==> src/rtl/regfile_pkg.sv <==
// Shared constants and helpers for the multi-port register file and its scoreboard.
package regfile_pkg;

   localparam int RESET_ZERO  = 0;
   localparam int RESET_INDEX = 1;
   localparam int MAX_BUS_W   = 128;

   // Extract read port k from a packed address bus; callers cast the result to ADDR_W bits.
   function automatic logic [31:0] unpack_addr(input logic [MAX_BUS_W-1:0] bus,
                                               input int k,
                                               input int addr_w);
      logic [MAX_BUS_W-1:0] shifted;
      shifted = bus >> (k * addr_w);
      return shifted[31:0] & ((32'd1 << addr_w) - 32'd1);
   endfunction

endpackage

==> src/rtl/regfile_scoreboard.sv <==
// Per-register pending bits, incrementally tracked pending count and
// read-port pending qualification for the multi-port register file.
module regfile_scoreboard
   import regfile_pkg::*;
#(
   parameter int ADDR_W   = 5,
   parameter int NUM_RD   = 2,
   parameter int ZERO_REG = 1
)(
   input  logic                     clk,
   input  logic                     rst_n,
   input  logic                     wr0_en,
   input  logic [ADDR_W-1:0]        wr0_addr,
   input  logic                     wr1_en,
   input  logic [ADDR_W-1:0]        wr1_addr,
   input  logic                     rsv_en,
   input  logic [ADDR_W-1:0]        rsv_addr,
   input  logic [NUM_RD*ADDR_W-1:0] rd_addr,
   output logic [NUM_RD-1:0]        rd_pend,
   output logic [ADDR_W:0]          pend_cnt
);

   localparam int DEPTH = 1 << ADDR_W;

   logic [DEPTH-1:0] pend_q, pend_d;
   logic [ADDR_W:0]  pend_cnt_q, pend_cnt_d;
   logic             rsv_ok;
   logic             set_new;
   logic             clr0;
   logic             clr1;

   // A reservation wins over a same-cycle write: it belongs to a newer producer.
   always_comb begin
      rsv_ok = rsv_en && !(ZERO_REG != 0 && rsv_addr == '0);
      pend_d = pend_q;
      for (int i = 0; i < DEPTH; i++) begin
         if (rsv_ok && rsv_addr == ADDR_W'(i)) begin
            pend_d[i] = 1'b1;
         end else if ((wr0_en && wr0_addr == ADDR_W'(i)) ||
                      (wr1_en && wr1_addr == ADDR_W'(i))) begin
            pend_d[i] = 1'b0;
         end
      end

      set_new = rsv_ok && !pend_q[rsv_addr];
      clr0    = wr0_en && pend_q[wr0_addr] && !(rsv_ok && rsv_addr == wr0_addr);
      clr1    = wr1_en && pend_q[wr1_addr] && !(rsv_ok && rsv_addr == wr1_addr) &&
                !(wr0_en && wr0_addr == wr1_addr);
      pend_cnt_d = pend_cnt_q + {{ADDR_W{1'b0}}, set_new}
                              - {{ADDR_W{1'b0}}, clr0}
                              - {{ADDR_W{1'b0}}, clr1};
   end

   always_ff @(posedge clk or negedge rst_n) begin
      if (!rst_n) begin
         pend_q     <= '0;
         pend_cnt_q <= '0;
      end else begin
         pend_q     <= pend_d;
         pend_cnt_q <= pend_cnt_d;
      end
   end

   // A value being bypassed this cycle is never reported as pending.
   always_comb begin
      logic [ADDR_W-1:0] ra;
      rd_pend = '0;
      ra      = '0;
      for (int k = 0; k < NUM_RD; k++) begin
         ra = ADDR_W'(unpack_addr(MAX_BUS_W'(rd_addr), k, ADDR_W));
         rd_pend[k] = pend_q[ra] && !(wr0_en && wr0_addr == ra) &&
                      !(wr1_en && wr1_addr == ra);
      end
   end

   assign pend_cnt = pend_cnt_q;

endmodule

==> src/rtl/regfile_mp.sv <==
// Multi-port register file: two prioritised write ports, NUM_RD combinational
// read ports with same-cycle write bypass, and a reservation scoreboard.
module regfile_mp
   import regfile_pkg::*;
#(
   parameter int DATA_W     = 32,
   parameter int ADDR_W     = 5,
   parameter int NUM_RD     = 2,
   parameter int RESET_MODE = 1,
   parameter int ZERO_REG   = 1
)(
   input  logic                     clk,
   input  logic                     rst_n,
   input  logic [NUM_RD*ADDR_W-1:0] rd_addr,
   output logic [NUM_RD*DATA_W-1:0] rd_data,
   output logic [NUM_RD-1:0]        rd_pend,
   input  logic                     wr0_en,
   input  logic [ADDR_W-1:0]        wr0_addr,
   input  logic [DATA_W-1:0]        wr0_data,
   input  logic                     wr1_en,
   input  logic [ADDR_W-1:0]        wr1_addr,
   input  logic [DATA_W-1:0]        wr1_data,
   input  logic                     rsv_en,
   input  logic [ADDR_W-1:0]        rsv_addr,
   output logic [ADDR_W:0]          pend_cnt
);

   localparam int DEPTH = 1 << ADDR_W;

   logic [DATA_W-1:0] regs_q [DEPTH];
   logic [DATA_W-1:0] regs_d [DEPTH];
   logic              wr0_ok;
   logic              wr1_ok;

   function automatic logic [DATA_W-1:0] reset_val(input int i);
      return (RESET_MODE == RESET_INDEX) ? DATA_W'(i) : '0;
   endfunction

   // Port 1 is applied last so it overrides port 0 on an address collision.
   always_comb begin
      wr0_ok = wr0_en && !(ZERO_REG != 0 && wr0_addr == '0);
      wr1_ok = wr1_en && !(ZERO_REG != 0 && wr1_addr == '0);
      regs_d = regs_q;
      if (wr0_ok) regs_d[wr0_addr] = wr0_data;
      if (wr1_ok) regs_d[wr1_addr] = wr1_data;
   end

   always_ff @(posedge clk or negedge rst_n) begin
      if (!rst_n) begin
         for (int i = 0; i < DEPTH; i++) regs_q[i] <= reset_val(i);
      end else begin
         regs_q <= regs_d;
      end
   end

   always_comb begin
      logic [ADDR_W-1:0] ra;
      logic [DATA_W-1:0] val;
      rd_data = '0;
      ra      = '0;
      val     = '0;
      for (int k = 0; k < NUM_RD; k++) begin
         ra = ADDR_W'(unpack_addr(MAX_BUS_W'(rd_addr), k, ADDR_W));
         if (ZERO_REG != 0 && ra == '0)       val = '0;
         else if (wr1_en && wr1_addr == ra)   val = wr1_data;
         else if (wr0_en && wr0_addr == ra)   val = wr0_data;
         else                                 val = regs_q[ra];
         rd_data[k*DATA_W +: DATA_W] = val;
      end
   end

   regfile_scoreboard #(
      .ADDR_W   (ADDR_W),
      .NUM_RD   (NUM_RD),
      .ZERO_REG (ZERO_REG)
   ) u_scoreboard (
      .clk      (clk),
      .rst_n    (rst_n),
      .wr0_en   (wr0_en),
      .wr0_addr (wr0_addr),
      .wr1_en   (wr1_en),
      .wr1_addr (wr1_addr),
      .rsv_en   (rsv_en),
      .rsv_addr (rsv_addr),
      .rd_addr  (rd_addr),
      .rd_pend  (rd_pend),
      .pend_cnt (pend_cnt)
   );

endmodule

==> config.mk <==
export PLATFORM = ihp-sg13g2
export DESIGN_NAME = regfile_mp
export DESIGN_NICKNAME = d
export VERILOG_FILES = /design/src/rtl/regfile_pkg.sv /design/src/rtl/regfile_scoreboard.sv /design/src/rtl/regfile_mp.sv
export SDC_FILE = /design/constraint.sdc
export NUM_CORES = 2
export LEC_CHECK = 0
export BUFFER_PORTS_ARGS = -buffer_cell sg13g2_buf_2
export CAP_MARGIN = 5
export CELL_PAD_IN_SITES_DETAIL_PLACEMENT = 1
export CELL_PAD_IN_SITES_GLOBAL_PLACEMENT = 2
export CORE_MARGIN = 30
export CORE_UTILIZATION = 44
export DETAILED_ROUTE_END_ITERATION = 10
export PLACE_DENSITY_LB_ADDON = 0.25
export SETUP_SLACK_MARGIN = 0.05
export SLEW_MARGIN = 10
export SYNTH_ARGS = -nofsm -noshare
export SYNTH_HDL_FRONTEND = slang
export SYNTH_SLANG_ARGS = --single-unit
==> constraint.sdc <==
create_clock -name clk -period 1.9 [get_ports clk]
set_clock_uncertainty 0.1 [all_clocks]
set_input_delay 0.19 -clock clk [delete_from_list [all_inputs] [get_ports clk]]
set_output_delay 0.19 -clock clk [all_outputs]
set_load 0.05 [all_outputs]
=== Yosys cells after proc, flatten, opt, wreduce, memory -nomap -nowiden ===
Cells that the tools add are included.

* Output and inout bits: 72
* Flip-flop bits (word level): 1,062
* Bits of input ports: 94

* $add $sub $neg: 3
* Multiplexer cells: 94
* Reduce and logical (&&, ||, !) cells: 198
* Equal/unequal tests: 100
* Bitwise logic cells: 4
* Magnitude comparators: 11

{| class="wikitable"
|+ Operator list
! cell !! number
|-
| bitwise mux 1024 bit || 2
|-
| 2-to-1 mux 1024 bit || 2
|-
| 2-to-1 mux 32 bit || 12
|-
| binary-select mux 32 bit (select 5 bit) || 2
|-
| demux 32 bit (select 5 bit) || 2
|-
| == test 5 bit, second input constant || 48
|-
| == test 5 x 4 -> 1 bit, second input constant || 24
|-
| logical AND 1 bit || 118
|-
| 2-to-1 mux 1 bit || 69
|-
| nonzero test 2 bit || 32
|-
| == test 5 x 3 -> 1 bit, second input constant || 12
|-
| == test 5 bit || 7
|-
| logical OR 1 bit || 32
|-
| == test 5 x 2 -> 1 bit, second input constant || 6
|-
| less-than comparator 5 x 6 -> 1 bit, second input constant || 5
|-
| binary-select mux 1 bit (select 5 bit) || 5
|-
| zero test 5 bit || 5
|-
| greater-or-equal comparator 6 bit, second input constant || 4
|-
| inverter 5 -> 6 bit || 4
|-
| == test 5 x 1 -> 1 bit, second input constant || 3
|-
| less-than comparator 6 x 1 -> 1 bit, second input constant || 2
|-
| subtractor 6 x 1 -> 6 bit || 2
|-
| zero test 1 bit || 11
|-
| adder 6 x 1 -> 6 bit || 1
|}

=== Logic depth before layout (Yosys ltp) ===
* Depth in word-level cells: 9
* Depth in mapped cells: 14
* Gate-level depth less buffers: 9

=== Hierarchy ===
A second synthesis with hierarchy kept.

* Cell total of the unflattened synthesis: 7,404
* Area total of the unflattened synthesis: 131,781.5 µm²

{| class="wikitable"
|+ By module, submodules not included
! module !! instances !! cells each !! area an instance (µm²)
|-
| regfile_mp || 1 || 6,973 || 124,810.0
|-
| regfile_scoreboard || 1 || 431 || 6,971.4
|}

=== Worst setup path after synthesis ===
No wires, ideal clock.

* Path kind: input-to-output
* Start: input port rd_addr[0]
* End: output port rd_data[3]
* Cell stages on the path: 10
* Required time: 1,610 ps
* Arrival: 1,695 ps
* Path slack: -85 ps
* Buffers on the path: 4
* Cell sequence: buf_4 -> buf_8 -> buf_8 -> buf_2 -> mux4_1 -> a21oi_1 -> mux4_1 -> mux2_1 -> nor2_1 -> nor3_1

* Longest elaborated chain between the ends: 7
* Elaborated cells between the ends (all ways): 12
* Classes of those cells: 2 x eq/ne; 6 x mux; 1 x bitwise; 3 x reduce/logical

{| class="wikitable"
|+ Ends and longest elaborated chain
! element !! line !! source
|-
| start: declaration || regfile_mp.sv:14 || <nowiki>input logic [NUM_RD*ADDR_W-1:0] rd_addr,</nowiki>
|-
| inverter 5 -> 6 bit (not written as such) || regfile_mp.sv:67 || <nowiki>else val = regs_q[ra];</nowiki>
|-
| binary-select mux 32 bit (select 5 bit) || regfile_mp.sv:67 ||
|-
| 2-to-1 mux 32 bit (not written as such) (2 in a row) || regfile_mp.sv:67 ||
|-
| 2-to-1 mux 32 bit || regfile_mp.sv:66 || <nowiki>else if (wr0_en && wr0_addr == ra) val = wr0_data;</nowiki>
|-
| 2-to-1 mux 32 bit || regfile_mp.sv:65 || <nowiki>else if (wr1_en && wr1_addr == ra) val = wr1_data;</nowiki>
|-
| 2-to-1 mux 32 bit * || regfile_mp.sv:64 || <nowiki>if (ZERO_REG != 0 && ra == '0) val = '0;</nowiki>
|-
| end: declaration || regfile_mp.sv:15 || <nowiki>output logic [NUM_RD*DATA_W-1:0] rd_data,</nowiki>
|}

Every way passes the cells marked *; elsewhere a longest branch is shown, timed or not. The select of a mux whose other input is x is not followed.

=== Final worst setup path ===
* Start: register regs_q[729] (netlist bit)
* End: output port rd_data[25]

* Longest elaborated chain between the ends: 6

{| class="wikitable"
|+ Ends and longest elaborated chain
! element !! line !! source
|-
| start: declaration || regfile_mp.sv:30 || <nowiki>logic [DATA_W-1:0] regs_q [DEPTH];</nowiki>
|-
| start signal: assignment || regfile_mp.sv:52 || <nowiki>regs_q <= regs_d;</nowiki>
|-
| binary-select mux 32 bit (select 5 bit) || regfile_mp.sv:67 ||
|-
| 2-to-1 mux 32 bit (not written as such) (2 in a row) || regfile_mp.sv:67 ||
|-
| 2-to-1 mux 32 bit || regfile_mp.sv:66 ||
|-
| 2-to-1 mux 32 bit || regfile_mp.sv:65 ||
|-
| 2-to-1 mux 32 bit || regfile_mp.sv:64 ||
|}

Every way passes these cells. The select of a mux whose other input is x is not followed.

==> results.yml <==
clock_network:
  cts_tree: "built"
  numCtsBuffers: 178
  cts_buffer_depth: 4
  clock-sinks: 1029
  htreeDepth: 5
  worstSkewPairLatency_ps: 440
  cts.clk_slew.worst_paths_ps: 30
  cts-root-buf: "buf_16"
yosys:
  syn_area_um2: 129000
  synth_cell_types: 38
  postSynthAreaPerCell_um2: 16.4
  netlist_instances: 7843
  syn-num-nets: 7937
  synth_seq_cells: 1029
  yosysWarnings: 1
  synth.yosys.seq_area_share_pct: 39.2
drt:
  drc: 0
  detail_route.iter0.violations: 5243
  antenna_left: 0
  wl_per_cell_um: 50.0
  vias: 69164
  viasPerCell: 7.37
  routed_wl_mm: 469
  firstDrtPassIters: 5
floorplanning:
  core-area_um2: 292000
  num_tap_cells: 0
  chipHeight_um: 601
  start_util_pct: 44.0
  fp.dieW_um: 601
  die-area_um2: 361000
  io_pins: 166
  rows: 143
global_routing:
  track_usage_pct: 16.1
  antenna_found_initial: 3
  grt_overflow: 0
  grt_pass1_wl_mm: 642
  grt_max_degree: 17
  grt_pass1_vias: 67924
power_and_ir_drop:
  p_sw_share_pct: 24.4
  pwr-share-clk_pct: 26.8
  vdd_drop_max_v: 0.0363
  p_per_area_nw_per_um2: 489
  switchingPower_uw: 19400
  p_seq_share_pct: 50.0
  power.share.combinational_pct: 23.2
  p_leak_uw: 8.68
  internal_power_uw: 60200
timing:
  fin_ws_ps: -418
  drv_fanout: 2
  slew-limit-headroom_pct: 82.6
  setup_viol: 64
  finalCritPeriodShare_pct: 122
  hold_ws_ps: 144
  rsz0062_at_grt: "yes"
  max_freq_ghz: 0.431
  slew_viol_final: 0
  period_needed_ps: 2320
  hold_viol_final: 0
  worst_slew_pin_slew_ps: 436
job:
  timing.max_cap.violations: 0
layout:
  fillers: 18256
  drive_gt1_share_pct: 23.3
  fin_area_um2: 163000
  area_growth_pct: 26.6
  fin_util_pct: 55.8
  layout.nets: 9477
setup_path:
  path_class: "reg2out"
  crit_required_ps: 1610
  crit_path_end_kind: "output port"
  cp-start-kind: "flip-flop"
  arrival_ps: 2030
  critPathMaxFanout: 2
placement:
  hpwl_mm: 370
  post_dp_cell_area_um2: 149000
  pre_cts_slack_ps: -700
  place.port_buffers: 165
  gp_congestion: 0.551
min_path:
  min_path_type: "in2reg"
run_status:
  violations: "max-fanout violations, negative setup slack"
  status: "complete, but fails checks"
path summary, 6_finish.rpt:
check	start	endpoint	slack (ps)	cells after the start
max in group asynchronous	rst_n	regs_q[851]	550	6
setup reg to reg	u_scoreboard.pend_q[12]	u_scoreboard.pend_cnt[2]	90	11
min in group asynchronous	rst_n	regs_q[286]	410	3
hold / removal	wr0_data[5]	regs_q[645]	140	4
hold reg to reg	u_scoreboard.pend_cnt[5]	u_scoreboard.pend_cnt[5]	180	1
setup / recovery	regs_q[729]	rd_data[25]	-420	9
per-stage QoR:
stage	std cells	total power [uW]	setup TNS (ps)
detailed placement	9027	55900	-40270
global route	9383	81800	-19750
floorplan	7843	49700	0
finish	9384	79700	-10330
global placement	9022	55200	-33960
CTS	9356	78600	-14110
worst max-delay path: stages (launching register included):
cell and delay, ps:
dfrbpq_1 190, mux4_1 220, mux4_1 230, nand2b_1 100
o21ai_1 150, o21ai_1 130, buf_2 100, nor2_2 30
nor3_2 260, buf_8 170
per-layer routing:
metal   routed length, um  track usage (%)  up-vias
Metal5               1830            0.129        -
Metal4              30000             1.76       94
Metal3             216000             27.1     2916
Metal2             221000             36.5    34229
Metal1                  -                -    31925
cells in the mapped netlist (all sizes together):
master,number,area [um^2]
xnor2,22,319
or4,1,14.5
nor3,52,494
a22oi,68,738
or2,12,109
and2,139,1260
a221oi,24,348
nand3b,12,152
a21o,1,12.7
nand4,9,98.0
o21ai,954,8650
or3,1,12.7
xor2,20,290
and4,2,29.0
nand3,27,245
buf,1043,10100
a21oi,1242,11300
mux4,538,20500
nor2b,715,6510
nand2b,95,862
and3,5,63.5
nor4,12,152
inv,51,279
dfrbpq,1029,50400
mux2,263,4770
nand2,964,7000
nor2,542,3940
flip-flops by register name, summed over array words and instances (netlist names):
signal / cells
regs_q: 992
u_scoreboard.pend_cnt: 6
u_scoreboard.pend_q: 31
logic make-up after synthesis:
kind of cell,Yosys count,share of synthesized area [%]
AND/OR/NAND/NOR,2588,16.3
AO/OA/AOI/OAI,2289,16.3
buffers and inverters,1094,8.10
flip-flops,1029,39.2
multiplexers,801,19.6
XOR/XNOR,42,0.474
area by class of cell:
| cell class | count | area (um^2) | share of cell area, % |
|---|---|---|---|
| multi-input cells | 5720 | 69200 | 42.4 |
| flip-flops and latches | 1029 | 51000 | 31.3 |
| repair buffers | 2403 | 34300 | 21.0 |
| clock buffers | 180 | 8140 | 5.00 |
| inverters | 51 | 323 | 0.198 |
| diodes | 1 | 5.44 | 0.00334 |
placed cells by master (no fill, tap or decap), types with 95 or more instances in the layout:
cell      count
mux4_1      538
and2_1      138
buf_8       543
dfrbpq_2    343
o21ai_1     954
buf_4       219
mux2_1      240
nor2_1      455
nor2b_1     707
dfrbpq_1    686
nand2_1     935
buf_1       983
buf_2       466
a21oi_1    1149
buf_16      310
nand2b_1     95
power by group through the flow:
| stage | clock network [uW] | logic, uW | registers (uW) |
|---|---|---|---|
| floorplan | 0 | 11500 | 38200 |
| global placement | 0 | 15800 | 39300 |
| detailed placement | 0 | 16300 | 39500 |
| CTS | 21100 | 17900 | 39500 |
| global route | 22000 | 19600 | 40100 |
| finish | 21400 | 18500 | 39800 |
timing repair:
item,CTS,global route
endpoints found under the hold margin,291,4
resized for setup,756,191
pin swaps,128,113
hold buffers,61,1
endpoints found under the setup margin,66,72
setup buffers,89,28
No activity file was read; power rests on OpenSTA's default activity.
